$ cat src/rtl/param_regfile_pkg.sv
// Shared types and defaults for the parametrised register file.
// Build option: PARAM_REGFILE_BYPASS_EN selects write-first reads.
package param_regfile_pkg;

  typedef enum logic {
    ST_INIT,
    ST_READY
  } state_t;

  localparam int DEF_DATA_W = 8;
  localparam int DEF_DEPTH  = 16;
  localparam int DEF_ADDR_W = 4;
  localparam int DEF_NUM_RD = 2;

  // Callers resize the result to DATA_W (truncate or zero-extend).
  function automatic logic [31:0] init_pat(
    input logic [31:0] idx
  );
    return idx;
  endfunction

endpackage

$ cat src/rtl/regfile_init_seq.sv
// INIT/READY sequencer for param_regfile.
// Writes the index pattern one entry per cycle after each reset.
module regfile_init_seq
  import param_regfile_pkg::*;
#(
  parameter int DATA_W = DEF_DATA_W,
  parameter int DEPTH  = DEF_DEPTH,
  parameter int ADDR_W = DEF_ADDR_W
) (
  input  logic              i_sys_clk,
  input  logic              i_rst_n,
  output logic              init_we,
  output logic [ADDR_W-1:0] init_addr,
  output logic [DATA_W-1:0] init_data,
  output logic              init_done
);

  localparam logic [ADDR_W-1:0] LAST =
    ADDR_W'(DEPTH - 1);

  state_t            state_q;
  state_t            state_d;
  logic [ADDR_W-1:0] cnt_q;
  logic [ADDR_W-1:0] cnt_d;

  always_ff @(posedge i_sys_clk) begin
    if (!i_rst_n) begin
      state_q <= ST_INIT;
      cnt_q   <= '0;
    end else begin
      state_q <= state_d;
      cnt_q   <= cnt_d;
    end
  end

  always_comb begin
    state_d = state_q;
    cnt_d   = cnt_q;
    init_we = 1'b0;
    case (state_q)
      ST_INIT: begin
        init_we = i_rst_n;
        if (cnt_q == LAST)
          state_d = ST_READY;
        else
          cnt_d = cnt_q + ADDR_W'(1);
      end
      ST_READY: ;
      default: state_d = ST_INIT;
    endcase
  end

  assign init_addr = cnt_q;
  assign init_data = DATA_W'(init_pat(32'(cnt_q)));
  assign init_done = (state_q == ST_READY);

endmodule

$ cat src/rtl/param_regfile.sv
// Multi-read-port register file with power-on index initialiser.
// Build option: PARAM_REGFILE_BYPASS_EN selects write-first reads.
module param_regfile
  import param_regfile_pkg::*;
#(
  parameter int DATA_W = DEF_DATA_W,
  parameter int DEPTH  = DEF_DEPTH,
  parameter int ADDR_W = DEF_ADDR_W,
  parameter int NUM_RD = DEF_NUM_RD
) (
  input  logic                     i_sys_clk,
  input  logic                     i_rst_n,
  input  logic                     i_wr,
  input  logic [ADDR_W-1:0]        i_wr_addr,
  input  logic [DATA_W-1:0]        i_wr_data,
  input  logic [NUM_RD-1:0]        i_rd,
  input  logic [NUM_RD*ADDR_W-1:0] i_rd_addr,
  output logic [NUM_RD*DATA_W-1:0] o_rd_data,
  output logic [NUM_RD-1:0]        o_rd_vld,
  output logic                     o_init_done
);

  localparam logic [ADDR_W:0] DEPTH_L =
    (ADDR_W + 1)'(DEPTH);

`ifdef PARAM_REGFILE_BYPASS_EN
  localparam bit BYPASS = 1'b1;
`else
  localparam bit BYPASS = 1'b0;
`endif

  logic [DATA_W-1:0] mem [DEPTH];

  logic              init_we;
  logic [ADDR_W-1:0] init_addr;
  logic [DATA_W-1:0] init_data;
  logic              ready;
  logic              wr_ok;

  regfile_init_seq #(
    .DATA_W (DATA_W),
    .DEPTH  (DEPTH),
    .ADDR_W (ADDR_W)
  ) u_init_seq (
    .i_sys_clk (i_sys_clk),
    .i_rst_n   (i_rst_n),
    .init_we   (init_we),
    .init_addr (init_addr),
    .init_data (init_data),
    .init_done (ready)
  );

  assign wr_ok = i_rst_n && ready && i_wr &&
                 ({1'b0, i_wr_addr} < DEPTH_L);

  // Init path owns the array until READY.
  always_ff @(posedge i_sys_clk) begin
    if (init_we)
      mem[init_addr] <= init_data;
    else if (wr_ok)
      mem[i_wr_addr] <= i_wr_data;
  end

  for (genvar p = 0; p < NUM_RD; p++) begin : g_rd
    logic [ADDR_W-1:0] addr;
    logic              in_rng;
    logic              hit;
    logic [DATA_W-1:0] rd_val;
    logic [DATA_W-1:0] data_q;
    logic              vld_q;

    assign addr   = i_rd_addr[p*ADDR_W +: ADDR_W];
    assign in_rng = ({1'b0, addr} < DEPTH_L);
    assign hit    = BYPASS && wr_ok &&
                    (i_wr_addr == addr);
    assign rd_val = !in_rng ? '0 :
                    hit     ? i_wr_data :
                              mem[addr];

    always_ff @(posedge i_sys_clk) begin
      if (!i_rst_n) begin
        data_q <= '0;
        vld_q  <= 1'b0;
      end else begin
        vld_q <= ready & i_rd[p];
        if (ready && i_rd[p])
          data_q <= rd_val;
      end
    end

    assign o_rd_data[p*DATA_W +: DATA_W] = data_q;
    assign o_rd_vld[p]                   = vld_q;
  end

  assign o_init_done = ready;

endmodule

$ cat config.mk
export PLATFORM = ihp-sg13g2
export DESIGN_NAME = param_regfile
export DESIGN_NICKNAME = d
export VERILOG_FILES = /design/src/rtl/param_regfile_pkg.sv /design/src/rtl/regfile_init_seq.sv /design/src/rtl/param_regfile.sv
export SDC_FILE = /design/constraint.sdc
export NUM_CORES = 1
export LEC_CHECK = 0
export BUFFER_PORTS_ARGS = -buffer_cell sg13g2_buf_4
export CAP_MARGIN = 30
export CORE_UTILIZATION = 45
export CTS_BUF_LIST = sg13g2_buf_4
export DETAILED_ROUTE_END_ITERATION = 10
export GPL_ROUTABILITY_DRIVEN = 0
export PLACE_DENSITY_LB_ADDON = 0.05
export SLEW_MARGIN = 25
export SYNTH_ARGS = -nofsm -noshare
export SYNTH_HDL_FRONTEND = slang
export SYNTH_SLANG_ARGS = --single-unit
$ cat constraint.sdc
create_clock -name i_sys_clk -period 1.2 [get_ports i_sys_clk]
set_input_delay 0.12 -clock i_sys_clk [delete_from_list [all_inputs] [get_ports i_sys_clk]]
set_output_delay 0.12 -clock i_sys_clk [all_outputs]
set_load 0.01 [all_outputs]
$ cat ihp-sg13g2_excerpts/config.mk
# From ihp-sg13g2/config.mk (excerpt)
# A value set with ?= is a default, which the design's own settings replace.
export DONT_USE_CELLS += \
sg13g2_lgcp_1 \
sg13g2_sighold \
sg13g2_slgcp_1 \
sg13g2_dfrbp_2
export IO_PLACER_V ?= Metal2
export IO_PLACER_H ?= Metal3
export MIN_ROUTING_LAYER    ?= Metal2
export MAX_ROUTING_LAYER    ?= Metal5
$ cat ihp-sg13g2_excerpts/tech.lef
# From ihp-sg13g2/lef/sg13g2_tech.lef (excerpt)
LAYER Metal1
  TYPE ROUTING ;
  DIRECTION HORIZONTAL ;
  PITCH 0.42 ;
  WIDTH 0.16 ;
END Metal1
LAYER Metal2
  TYPE ROUTING ;
  DIRECTION VERTICAL ;
  PITCH 0.48 ;
  WIDTH 0.20 ;
END Metal2
LAYER Metal3
  TYPE ROUTING ;
  DIRECTION HORIZONTAL ;
  PITCH 0.42 ;
  WIDTH 0.20 ;
END Metal3
LAYER Metal4
  TYPE ROUTING ;
  DIRECTION VERTICAL ;
  PITCH 0.48 ;
  WIDTH 0.20 ;
END Metal4
LAYER Metal5
  TYPE ROUTING ;
  DIRECTION HORIZONTAL ;
  PITCH 0.42 ;
  WIDTH 0.20 ;
END Metal5
# From ihp-sg13g2/lef/sg13g2_stdcell.lef (excerpt)
SITE CoreSite
  CLASS CORE ;
  SIZE 0.48 BY 3.78 ;
END CoreSite
$ cat ihp-sg13g2_excerpts/setRC.tcl
# From ihp-sg13g2/setRC.tcl (excerpt)
# Resistance in kohm and capacitance in pF, per um of wire. Final timing uses extracted values instead.
set_layer_rc -layer Metal2 -resistance 2.53519E-03 -capacitance 1.69121E-04
set_layer_rc -layer Metal3 -resistance 1.54329E-03 -capacitance 1.82832E-04
set_layer_rc -layer Metal4 -resistance 6.31424E-04 -capacitance 1.66454E-04
set_layer_rc -layer Metal5 -resistance 6.84051E-04 -capacitance 8.57431E-05
set_wire_rc -signal -resistance 2.07259E-03 -capacitance 1.73072E-04
set_wire_rc -clock -resistance 2.48603E-03 -capacitance 1.44812E-04
$ cat ihp-sg13g2_excerpts/cells.lib
/* Parts of the Liberty data used for synthesis and timing (excerpt, values as in the source). It
   holds, for a selection of cell families, the type with the most instances after synthesis of run
   1. It also covers part of the worst setup path after synthesis of run 1. Delay tables are given
   for some arcs of that path, cut to the rows and columns near its slews and loads. Of an arc's
   conditions, only those that set its delay on the path are kept. Further tables are examples, with
   their first few index points only. Other cells, attributes and tables are omitted. */
/* ihp-sg13g2/lib/sg13g2_stdcell_typ_1p20V_25C.lib */
library (sg13g2_stdcell_typ_1p20V_25C) {
  delay_model : table_lookup;
  capacitive_load_unit (1,pf);
  leakage_power_unit : "1pW";
  time_unit : "1ns";
  voltage_unit : "1V";
  nom_temperature : 25;
  nom_voltage : 1.2;
  operating_conditions (sg13g2_stdcell_typ_1p20V_25C) {
    process : 1;
    temperature : 25;
    voltage : 1.2;
  }
  power_lut_template (POWER_7x7ds1) {
    variable_1 : input_transition_time;
    variable_2 : total_output_net_capacitance;
  }
  lu_table_template (TIMING_DELAY_7x7ds1) {
    variable_1 : input_net_transition;
    variable_2 : total_output_net_capacitance;
  }
  power_lut_template (passive_POWER_7x1ds1) {
    variable_1 : input_transition_time;
  }
  cell (sg13g2_and3_2) {
    area : 12.7008;
    pin (X) {
      direction : "output";
      function : "(A*B*C)";
      max_capacitance : 0.6;
      timing () {
        related_pin : "A";
        timing_sense : positive_unate;
        timing_type : combinational;
        cell_rise (TIMING_DELAY_7x7ds1) {
          index_1 ("0.0186, 0.0966");
          index_2 ("0.001, 0.0468");
          values ( \
            "0.112059, 0.200639", \
            "0.146686, 0.235933" \
          );
        }
      }
    }
    pin (A) {
      direction : "input";
      capacitance : 0.00255446;
      rise_capacitance : 0.00255073;
      fall_capacitance : 0.00255819;
    }
    pin (B) {
      direction : "input";
      capacitance : 0.00252396;
      rise_capacitance : 0.00257083;
      fall_capacitance : 0.00247709;
    }
    pin (C) {
      direction : "input";
      capacitance : 0.00252784;
      rise_capacitance : 0.00258596;
      fall_capacitance : 0.00246972;
    }
  }
  cell (sg13g2_buf_1) {
    area : 7.2576;
    cell_leakage_power : 110.317;
    pin (X) {
      direction : "output";
      function : "A";
      max_capacitance : 0.3;
    }
    pin (A) {
      direction : "input";
      capacitance : 0.00226339;
      rise_capacitance : 0.00229273;
      fall_capacitance : 0.00223405;
    }
  }
  cell (sg13g2_buf_16) {
    area : 45.36;
    pin (X) {
      direction : "output";
      function : "A";
      max_capacitance : 4.8;
      timing () {
        related_pin : "A";
        timing_sense : positive_unate;
        timing_type : combinational;
        cell_rise (TIMING_DELAY_7x7ds1) {
          index_1 ("0.0186, 0.0966");
          index_2 ("0.001, 0.3744");
          values ( \
            "0.0559696, 0.129942", \
            "0.09361, 0.168776" \
          );
        }
      }
    }
    pin (A) {
      direction : "input";
      capacitance : 0.0170499;
      rise_capacitance : 0.0173358;
      fall_capacitance : 0.016764;
    }
  }
  cell (sg13g2_dfrbpq_1) {
    area : 48.9888;
    cell_leakage_power : 510.516;
    pin (Q) {
      direction : "output";
      function : "IQ";
      max_capacitance : 0.3;
      timing () {
        related_pin : "CLK";
        timing_sense : non_unate;
        timing_type : rising_edge;
        cell_rise (TIMING_DELAY_7x7ds1) {
          index_1 ("0.0186, 0.0966, 0.174");
          index_2 ("0.001, 0.0234");
          values ( \
            "0.156312, 0.221556", \
            "0.193883, 0.259702", \
            "0.219552, 0.28525" \
          );
        }
      }
    }
    pin (CLK) {
      direction : "input";
      capacitance : 0.00276968;
      rise_capacitance : 0.00296935;
      fall_capacitance : 0.00253673;
      internal_power () {
        rise_power (passive_POWER_7x1ds1) {
          index_1 ("0.0186, 0.0966");
          values ( \
            "0.0110468, 0.0106605" \
          );
        }
      }
    }
    pin (D) {
      direction : "input";
      capacitance : 0.00141962;
      rise_capacitance : 0.00140953;
      fall_capacitance : 0.00142972;
    }
    pin (RESET_B) {
      direction : "input";
      capacitance : 0.00508666;
      rise_capacitance : 0.00509659;
      fall_capacitance : 0.00507838;
    }
    ff (IQ,IQN) {
      clear : "RESET_B'";
      clocked_on : "CLK";
      next_state : "D";
    }
  }
  cell (sg13g2_mux2_1) {
    area : 18.144;
    cell_leakage_power : 246.339;
    pin (X) {
      direction : "output";
      function : "(!S*A0)+(S*A1)";
      max_capacitance : 0.3;
      timing () {
        related_pin : "S";
        timing_sense : negative_unate;
        timing_type : combinational;
        when : "(A0 * !A1)";
        cell_fall (TIMING_DELAY_7x7ds1) {
          index_1 ("0.0186, 0.0966");
          index_2 ("0.001, 0.0234");
          values ( \
            "0.138607, 0.204684", \
            "0.171992, 0.237997" \
          );
        }
      }
      internal_power () {
        related_pin : "S";
        rise_power (POWER_7x7ds1) {
          index_1 ("0.0186, 0.0966");
          index_2 ("0.001, 0.0234");
          values ( \
            "0.00907677, 0.00945737", \
            "0.00898543, 0.00934673" \
          );
        }
      }
    }
    pin (A0) {
      direction : "input";
      capacitance : 0.00278055;
      rise_capacitance : 0.00282301;
      fall_capacitance : 0.00273808;
    }
    pin (A1) {
      direction : "input";
      capacitance : 0.00288461;
      rise_capacitance : 0.0029269;
      fall_capacitance : 0.00284232;
    }
    pin (S) {
      direction : "input";
      capacitance : 0.00505031;
      rise_capacitance : 0.00509659;
      fall_capacitance : 0.00500403;
    }
  }
  cell (sg13g2_mux2_2) {
    area : 19.9584;
    pin (X) {
      direction : "output";
      function : "(!S*A0)+(S*A1)";
      max_capacitance : 0.6;
      timing () {
        related_pin : "S";
        timing_sense : negative_unate;
        timing_type : combinational;
        when : "(A0 * !A1)";
        cell_fall (TIMING_DELAY_7x7ds1) {
          index_1 ("0.0186, 0.0966");
          index_2 ("0.001, 0.0468");
          values ( \
            "0.15996, 0.238554", \
            "0.193317, 0.272163" \
          );
        }
      }
    }
    pin (A0) {
      direction : "input";
      capacitance : 0.00277208;
      rise_capacitance : 0.00281155;
      fall_capacitance : 0.0027326;
    }
    pin (A1) {
      direction : "input";
      capacitance : 0.00287527;
      rise_capacitance : 0.00291488;
      fall_capacitance : 0.00283566;
    }
    pin (S) {
      direction : "input";
      capacitance : 0.00504218;
      rise_capacitance : 0.0050886;
      fall_capacitance : 0.00499575;
    }
  }
  cell (sg13g2_nand2b_1) {
    area : 9.072;
    cell_leakage_power : 128.618;
    pin (Y) {
      direction : "output";
      function : "!(!A_N*B)";
      max_capacitance : 0.3;
    }
    pin (A_N) {
      direction : "input";
      capacitance : 0.00224218;
      rise_capacitance : 0.0022721;
      fall_capacitance : 0.00221226;
    }
    pin (B) {
      direction : "input";
      capacitance : 0.00302537;
      rise_capacitance : 0.00314371;
      fall_capacitance : 0.00290704;
    }
  }
  cell (sg13g2_nand2b_2) {
    area : 14.5152;
    pin (Y) {
      direction : "output";
      function : "!(!A_N*B)";
      max_capacitance : 0.6;
      timing () {
        related_pin : "A_N";
        timing_sense : positive_unate;
        timing_type : combinational;
        cell_fall (TIMING_DELAY_7x7ds1) {
          index_1 ("0.0186, 0.0966");
          index_2 ("0.001, 0.0468");
          values ( \
            "0.0842136, 0.188233", \
            "0.122387, 0.226631" \
          );
        }
      }
    }
    pin (A_N) {
      direction : "input";
      capacitance : 0.00219968;
      rise_capacitance : 0.00223209;
      fall_capacitance : 0.00216728;
    }
    pin (B) {
      direction : "input";
      capacitance : 0.00561566;
      rise_capacitance : 0.00570838;
      fall_capacitance : 0.00552294;
    }
  }
  cell (sg13g2_nor2_2) {
    area : 10.8864;
    pin (Y) {
      direction : "output";
      function : "!(A+B)";
      max_capacitance : 0.3;
      timing () {
        related_pin : "A";
        timing_sense : negative_unate;
        timing_type : combinational;
        cell_rise (TIMING_DELAY_7x7ds1) {
          index_1 ("0.0186, 0.0966, 0.174");
          index_2 ("0.001, 0.0234, 0.039");
          values ( \
            "0.0393946, 0.106203, 0.15156", \
            "0.0627281, 0.136898, 0.183051", \
            "0.0745904, 0.16073, 0.209575" \
          );
        }
      }
    }
    pin (A) {
      direction : "input";
      capacitance : 0.00580332;
      rise_capacitance : 0.0057576;
      fall_capacitance : 0.00584904;
    }
    pin (B) {
      direction : "input";
      capacitance : 0.00560432;
      rise_capacitance : 0.00575112;
      fall_capacitance : 0.00545751;
    }
  }
  cell (sg13g2_o21ai_1) {
    area : 9.072;
    cell_leakage_power : 126.64;
    pin (Y) {
      direction : "output";
      function : "!((A1+A2)*B1)";
      max_capacitance : 0.3;
    }
    pin (A1) {
      direction : "input";
      capacitance : 0.00337155;
      rise_capacitance : 0.00346418;
      fall_capacitance : 0.00327892;
    }
    pin (A2) {
      direction : "input";
      capacitance : 0.0033406;
      rise_capacitance : 0.00352754;
      fall_capacitance : 0.00315366;
    }
    pin (B1) {
      direction : "input";
      capacitance : 0.00320963;
      rise_capacitance : 0.00329962;
      fall_capacitance : 0.00311964;
    }
  }
}
[Use of the excerpt's cells after synthesis of run 1]
Instances and area
  dfrbpq_1: number 151, total area 7397.3 um^2
  mux2_1: number 149, total area 2703.5 um^2
  buf_1: number 38, total area 275.8 um^2
  nand2b_1: number 34, total area 308.4 um^2
  o21ai_1: number 34, total area 308.4 um^2
  nor2_2: number 5, total area 54.4 um^2
  nand2b_2: number 3, total area 43.5 um^2
  and3_2: number 3, total area 38.1 um^2
  mux2_2: number 2, total area 39.9 um^2
  buf_16: number 1, total area 45.4 um^2
  other types (22): number 227, total area 3753.5 um^2
  total: number 647, total area 14968.3 um^2

[Slew, load and delay along the worst setup path after synthesis of run 1]
OpenSTA, ideal clock, no wires.
Start of the path
  path type: register to register
  launch clock arrival: 0.0000 ns
Arc by arc
  dfrbpq_1: arc CLK -> Q, transitions rise -> rise, slew at the input 0.0000 ns, load capacitance 0.0164 pF, arc delay 0.1921 ns, arrival at the output 0.1921 ns
  and3_2: arc A -> X, transitions rise -> rise, slew at the input 0.0763 ns, load capacitance 0.0087 pF, arc delay 0.1527 ns, arrival at the output 0.3448 ns
  buf_8: arc A -> X, transitions rise -> rise, slew at the input 0.0455 ns, load capacitance 0.0275 pF, arc delay 0.0794 ns, arrival at the output 0.4242 ns
  buf_16: arc A -> X, transitions rise -> rise, slew at the input 0.0284 ns, load capacitance 0.0374 pF, arc delay 0.0679 ns, arrival at the output 0.4921 ns
  mux2_2: arc S -> X, transitions rise -> fall, slew at the input 0.0237 ns, load capacitance 0.0084 pF, arc delay 0.1749 ns, arrival at the output 0.6669 ns
  buf_8: arc A -> X, transitions fall -> fall, slew at the input 0.0453 ns, load capacitance 0.0318 pF, arc delay 0.0867 ns, arrival at the output 0.7536 ns
  nand2b_2: arc A_N -> Y, transitions fall -> fall, slew at the input 0.0283 ns, load capacitance 0.0117 pF, arc delay 0.1132 ns, arrival at the output 0.8669 ns
  nor2_2: arc A -> Y, transitions fall -> rise, slew at the input 0.0524 ns, load capacitance 0.0087 pF, arc delay 0.0736 ns, arrival at the output 0.9405 ns
  buf_8: arc A -> X, transitions rise -> rise, slew at the input 0.0628 ns, load capacitance 0.0408 pF, arc delay 0.0930 ns, arrival at the output 1.0334 ns
  mux2_1: arc S -> X, transitions rise -> fall, slew at the input 0.0354 ns, load capacitance 0.0014 pF, arc delay 0.1471 ns, arrival at the output 1.1805 ns
At the end point
  data arrival time: 1.1805 ns
  data required time: 1.0777 ns
  setup slack: -0.1028 ns

==> results of run 1 <==
[flip-flops by register name, summed over array words and instances (netlist names)]
name	flops
u_init_seq.init_addr	4
u_init_seq.init_done	1
g_rd.vld_q	2
g_rd.data_q	16
mem	128
[cell families (layout without fill, tap and decap cells)]
kind of cell / count (synthesis) / count (layout) / share of synthesized area
and+or+nand+nor: 145 / 145 / 0.08970
muxes: 201 / 201 / 0.3106
buffers and inverters: 79 / 231 / 0.05855
other: 1 / 151 / 0.0004849
AOI/OAI and AO/OA: 70 / 70 / 0.04651
DFF: 151 / 151 / 0.4942
[metal layers]
layer,vias to the layer above,global-route usage,part of all wire
Metal4,6,0.002791,0.025
Metal1,2981,-,-
Metal2,2658,0.2160,0.51
Metal3,120,0.1572,0.47
Metal5,-,0,0.00080
[final cells by class]
type | count | share of cell area
clock buffers | 49 | 0.03876
repair buffers | 168 | 0.1281
inverters | 4 | 0.001187
tie cells | 151 | 0.05973
multi-input cells | 416 | 0.3661
flip-flops and latches | 151 | 0.4032
clock inverters | 10 | 0.002966
[worst reg2reg max path, delay by kind of cell, from the launching register on]
kind | cells | stage delay, ns
muxes | 2 | 0.34
buffers and inverters | 1 | 0.14
DFF | 1 | 0.19
and+or+nand+nor | 3 | 0.47
[where the power goes]
part | switching (mW) | total, mW | internal (mW)
Clock | 1.36 | 2.88 | 1.52
Combinational | 0.375 | 0.901 | 0.526
Sequential | 0.0747 | 7.07 | 6.99
[cell usage after synthesis, types with 2 or more instances]
cell,count,area [um2]
dfrbpq_1,151,7397
mux2_1,149,2703
mux4_1,50,1905
buf_1,38,275.8
nand2b_1,34,308.4
o21ai_1,34,308.4
nand2_1,21,152.4
nand3_1,18,163.3
a21oi_1,16,145.2
nor2b_1,16,145.2
buf_4,14,203.2
a22oi_1,13,141.0
buf_2,13,117.9
nor2_1,11,79.83
and2_1,9,81.65
buf_8,9,212.3
a221oi_1,7,101.6
nor2_2,5,54.43
or2_1,5,45.36
inv_1,4,21.77
nand2_2,4,43.55
nand3b_1,4,50.80
nand4_1,4,43.55
and3_2,3,38.10
nand2b_2,3,43.55
nor2b_2,3,38.10
and3_1,2,25.40
mux2_2,2,39.92
nor3_1,2,18.14
[worst max path at each step]
stage	startpoint	to	slack [ns]	cells past startpoint
after floorplan	u_init_seq.init_done	mem[0][4]	-0.08	9
after global routing	u_init_seq.init_done	mem[5][7]	-0.14	7
final	u_init_seq.init_done	mem[12][6]	-0.08	6
after CTS	u_init_seq.init_done	mem[12][6]	-0.09	6
after global placement	i_rst_n	mem[13][0]	-0.12	7
after detailed placement	i_rst_n	mem[13][2]	-0.15	7
[per-stage QoR]
| step | setup WS (ns) | setup TNS [ns] | util | power [mW] | area [um2] |
|---|---|---|---|---|---|
| 2_1_floorplan | -0.08345 | -4.369 | - | 7.762 | 16120 |
| 3_3_place_gp | -0.1228 | -7.089 | 0.5372 | 8.018 | 17360 |
| 3_5_place_dp | -0.1454 | -9.740 | 0.5375 | 8.029 | 17370 |
| 4_1_cts | -0.08932 | -5.500 | 0.5653 | 10.88 | 18270 |
| 5_1_grt | -0.1399 | -11.68 | 0.5677 | 11.21 | 18350 |
| 6_report | -0.07899 | -3.908 | 0.5677 | 10.85 | 18350 |
[what timing repair did]
| action | 4_1_cts | 5_1_grt |
|---|---|---|
| resized for setup | 16 | 10 |
| setup buffers | 4 | 3 |
| endpoints found under the hold margin | 1 | 0 |
| pin swaps | 6 | 5 |
| hold buffers | 1 | 0 |
| endpoints found under the setup margin | 132 | 140 |
==> key figures, run 1 <==
Floorplan
  – # rows: 47
  – Core area: 32320 um2
  – DIE AREA: 47260 um2
  – Top Ports: 44
  – Tapcells: 0
  – Die Span Y: 217.4 um
  – Initial Util: 0.4631
  – Die Width: 217.4 um

Synth
  – Synth Warn #: 1
  – Syn avg cell area: 23.14 um2
  – Primary FF master, synth: dfrbpq_1
  – Sequential area share after synthesis: 0.4942
  – Synth cell types: 32
  – Synthesized area: 14970 um2
  – Synth Instances: 647
  – #FFs+latches synth: 151

Route
  – Routed wire per std cell: 34.36 um
  – Drt first-iter violations: 329
  – Detailed-route DRC error count: 0
  – Vias: 5765
  – Routed Antenna Nets: 0
  – Vias/cell: 6.075
  – Iteration count of the initial detailed-routing pass: 4
  – WL Metal2: 16470 um
  – Routed Metal3 length: 15280 um
  – Final WL: 32600 um
  – Metal4 WL: 820 um

Status
  – Status: complete, but fails checks
  – Failing checks: fanout limit, setup timing

Worst setup path
  – R2r worst-path depth: 6
  – WP data arrival: 1.54 ns
  – Reg2reg start: u_init_seq.init_done
  – Critical path type: reg2reg
  – CP peak stage delay: 0.20 ns
  – Worst setup EP type: register
  – Critical-path cell list: and3_2 -> mux2_2 -> nand2b_2 -> nand3b_1 -> buf_8 -> mux2_1
  – Cell family with the largest share of critical-path delay: simple AND/OR/NAND/NOR gates
  – Startpoint types: register
  – Worst Path Max Fanout: 6
  – R2R Path End: mem[12][6]
  – CP max stage cell: mux2_2
  – WP buf/inv: 1
  – CP required: 1.46 ns
  – Reg2reg setup slack: -0.08 ns

Timing
  – Worst slew pin tran: 0.2409 ns
  – Final setup vio count: 106
  – Max Clock Skew: 0.009361 ns
  – Max_slew headroom: 0.9039
  – Fin. max-slew vios: 0
  – Highest clock rate: 781.9 MHz
  – Pins over their fanout limit: 1
  – Final Hold Violating Endpoints: 0
  – Final WS setup: -0.07899 ns
  – Fin crit period: 1.279 ns
  – Tcrit/Tclk final: 1.066
  – Hold_ws: 0.05652 ns
  – RSZ-0062 raised after global routing: yes

Global route
  – Total global routing overflow: 0
  – Tot GR Track Use: 0.09248
  – Antenna violations before repair: 0
  – First-pass GRT wire length: 48580 um
  – Largest net degree at the start of global routing: 17
  – Number of global-route vias before repair: 6207

Clocking
  – Clock Latency Late Sink: 0.39 ns
  – Clock tree buffer depth: 3
  – CTS tree: done
  – CTS Root Buffer Type: buf_4
  – Clock transition at path regs: 0.04 ns
  – Htree depth: 5
  – Clk sinks: 151
  – Inserted Clock Buffers: 49

Job
  – Max-cap viol count: 0

Cells and area
  – Area grow syn2layout: 22.58%
  – Storage cell area: 7399 um2
  – ANT cells: 0
  – Multi-input logic area: 6717 um2
  – Final cell count without fillers: 949
  – Fill count: 1694
  – Final nets: 966
  – Most frequent cells in the layout: tiehi (151), dfrbpq_1 (150), mux2_1 (147)
  – Most common cell after layout, fill and taps aside: tiehi
  – Layout cell share with drive strength beyond 1: 0.2076

Power and ir drop
  – Pleak: 985.7 nW
  – Worst VDD drop: 5.760 mV
  – Power per cell area: 591.3 nW/um2

Placed design
  – Post-DP HPWL: 25240 um
  – Inst Count DP: 883
  – Port bufs: 43

Hold path
  – Worst hold path depth: 4
  – Worst hold endpoint: u_init_seq.init_addr[1]
  – Hold WC Path Type: in2reg
  – Hold_sp: i_rst_n
Note: power is estimated with default switching activity, not from simulation.
==> run 2, diff against run 1 <==
--- a/config.mk
+++ b/config.mk
@@ -5,7 +5,7 @@
 export SDC_FILE = /design/constraint.sdc
 export NUM_CORES = 1
 export LEC_CHECK = 0
-export BUFFER_PORTS_ARGS = -buffer_cell sg13g2_buf_4
+export BUFFER_PORTS_ARGS = -buffer_cell sg13g2_buf_2
 export CAP_MARGIN = 30
 export CORE_UTILIZATION = 45
 export CTS_BUF_LIST = sg13g2_buf_4
==> key figures, run 2 (synthesized netlist as in run 1, its figures left out) <==
Cells and area
  – Storage cell area: 7401 um2 (was 7399 um2)
  – Area grow syn2layout: 21.96% (was 22.58%)
  – Max FFs per register: 128 (unchanged)
  – Most frequent cells in the layout: tiehi (151), dfrbpq_1 (149), mux2_1 (148) (was tiehi (151), dfrbpq_1 (150), mux2_1 (147))
  – Largest Register: mem (unchanged)
  – Multi-input logic area: 6711 um2 (was 6717 um2)
  – Layout Utilization: 0.5649 (was 0.5677)
  – Final nets: 967 (was 966)
  – Layout cell share with drive strength beyond 1: 0.2116 (was 0.2076)
  – Most common cell after layout, fill and taps aside: tiehi (unchanged)
  – Fill count: 1705 (was 1694)
  – ANT cells: 0 (unchanged)

Floorplan
  – DIE AREA: 47260 um2 (unchanged)
  – Die Span Y: 217.4 um (unchanged)
  – Top Ports: 44 (unchanged)
  – Initial Util: 0.4631 (unchanged)
  – Core area: 32320 um2 (unchanged)
  – Tapcells: 0 (unchanged)
  – # rows: 47 (unchanged)
  – Die Width: 217.4 um (unchanged)

Timing
  – Setup TNS: -5.623 ns (was -3.908 ns)
  – Max_slew headroom: 0.9142 (was 0.9039)
  – Fin. max-slew vios: 0 (unchanged)
  – Final Hold Violating Endpoints: 0 (unchanged)
  – Max Clock Skew: 0.01339 ns (was 0.009361 ns)
  – Worst slew pin tran: 0.2152 ns (was 0.2409 ns)
  – Final setup vio count: 126 (was 106)
  – Pins over their fanout limit: 1 (unchanged)
  – Tcrit/Tclk final: 1.067 (was 1.066)
  – Final WS setup: -0.07998 ns (was -0.07899 ns)
  – Highest clock rate: 781.3 MHz (was 781.9 MHz)
  – Fin crit period: 1.280 ns (was 1.279 ns)
  – Hold_ws: 0.03955 ns (was 0.05652 ns)
  – RSZ-0062 raised after global routing: yes (unchanged)

Worst setup path
  – WP buf/inv: 2 (was 1)
  – CP required: 1.48 ns (was 1.46 ns)
  – CP max stage cell: mux2_2 (unchanged)
  – Startpoint types: register (unchanged)
  – Worst setup EP type: register (unchanged)
  – R2r worst-path depth: 7 (was 6)
  – CP peak stage delay: 0.20 ns (about the same)
  – WP data arrival: 1.55 ns (was 1.54 ns)
  – Reg2reg start: u_init_seq.init_done (unchanged)
  – Crit path launch: u_init_seq.init_done (unchanged)
  – Critical path type: reg2reg (unchanged)
  – Critical-path cell list: and3_2 -> mux2_2 -> nand2b_2 -> nand3b_1 -> buf_4 -> buf_8 -> mux2_1 (was and3_2 -> mux2_2 -> nand2b_2 -> nand3b_1 -> buf_8 -> mux2_1)
  – Critical Path Stages: 7 (was 6)
  – Worst Path Max Fanout: 5 (was 6)
  – Cell family with the largest share of critical-path delay: simple AND/OR/NAND/NOR gates (unchanged)

Hold path
  – Hold_sp: i_wr_data[7] (was i_rst_n)
  – Hold WC Path Type: in2reg (unchanged)
  – Worst hold path depth: 3 (was 4)

Route
  – Routed Antenna Nets: 0 (unchanged)
  – Routed wire per std cell: 34.68 um (was 34.36 um)
  – Vias/cell: 6.161 (was 6.075)
  – Drt first-iter violations: 277 (was 329)
  – Vias: 5853 (was 5765)
  – Iteration count of the initial detailed-routing pass: 5 (was 4)
  – Detailed-route DRC error count: 0 (unchanged)
  – Final WL: 32940 um (was 32600 um)

Placed design
  – Worst slack, placed: -0.1280 ns (was -0.1454 ns)
  – Port bufs: 43 (unchanged)
  – Post-DP HPWL: 25590 um (was 25240 um)

Clocking
  – Clock Latency Late Sink: 0.40 ns (was 0.39 ns)
  – Inserted Clock Buffers: 49 (unchanged)
  – Clock tree buffer depth: 3 (unchanged)
  – CTS tree: done (unchanged)
  – Clk sinks: 151 (unchanged)
  – CTS Root Buffer Type: buf_4 (unchanged)
  – Htree depth: 5 (unchanged)
  – Clock transition at path regs: 0.05 ns (was 0.04 ns)

Global route
  – Largest net degree at the start of global routing: 17 (unchanged)
  – Total global routing overflow: 0 (unchanged)
  – Tot GR Track Use: 0.09380 (was 0.09248)
  – Number of global-route vias before repair: 6276 (was 6207)
  – Antenna violations before repair: 0 (unchanged)
  – First-pass GRT wire length: 49090 um (was 48580 um)

Status
  – Status: complete, but fails checks (unchanged)
  – Failing checks: fanout limit, setup timing (unchanged)

Power and ir drop
  – Total chip power: 10.80 mW (was 10.85 mW)
  – Worst VDD drop: 7.281 mV (was 5.760 mV)
  – Pleak: 992.4 nW (was 985.7 nW)
  – Power per cell area: 591.4 nW/um2 (was 591.3 nW/um2)

Job
  – Max-cap viol count: 0 (unchanged)
[run 2: metrics by stage]
stage	area (um2)	std cells
3_5_place_dp	17180	882
2_1_floorplan	16120	797
5_1_grt	18260	950
4_1_cts	18130	948
6_report	18260	950
3_3_place_gp	17180	882
[run 2: final cells by class]
cell class,instances,area share
Clock buffer,49,0.03896
Clock inverter,10,0.002982
Inverter,4,0.001193
Multi-Input combinational cell,416,0.3676
Sequential cell,151,0.4054
Tie cell,151,0.06003
Timing Repair Buffer,169,0.1238
[run 2: worst paths after layout]
check,to,slack (ns)
worst max register to register,mem[12][1],-0.08
worst min-delay path,mem[12][7],0.04
worst min register to register,g_rd[0].data_q[5],0.31
worst max-delay path,mem[12][1],-0.08
[run 2: routing by layer]
layer,GRT usage,vias to the layer above,wire length [um]
Metal1,-,2977,-
Metal2,0.2246,2754,16670
Metal3,0.1547,122,15190
Metal4,0.003535,0,1087
Metal5,0,-,0
[run 2: power by group]
group	switching (mW)	total (mW)	internal, mW
Clock	1.31	2.83	1.52
Combinational	0.375	0.885	0.510
Sequential	0.0843	7.08	7.00
Total	1.77	10.8	9.02
[run 2: repair_timing]
action	CTS	global route
hold buffers	2	0
gates resized for setup	17	12
pin swaps	8	8
setup buffers	5	2
setup endpoints to repair	140	139
endpoints found under the hold margin	2	0
[run 2: tightest hold or removal path: stages]
cell and delay [ns]:
buf_2 0.06, and2_1 0.10, mux2_1 0.12
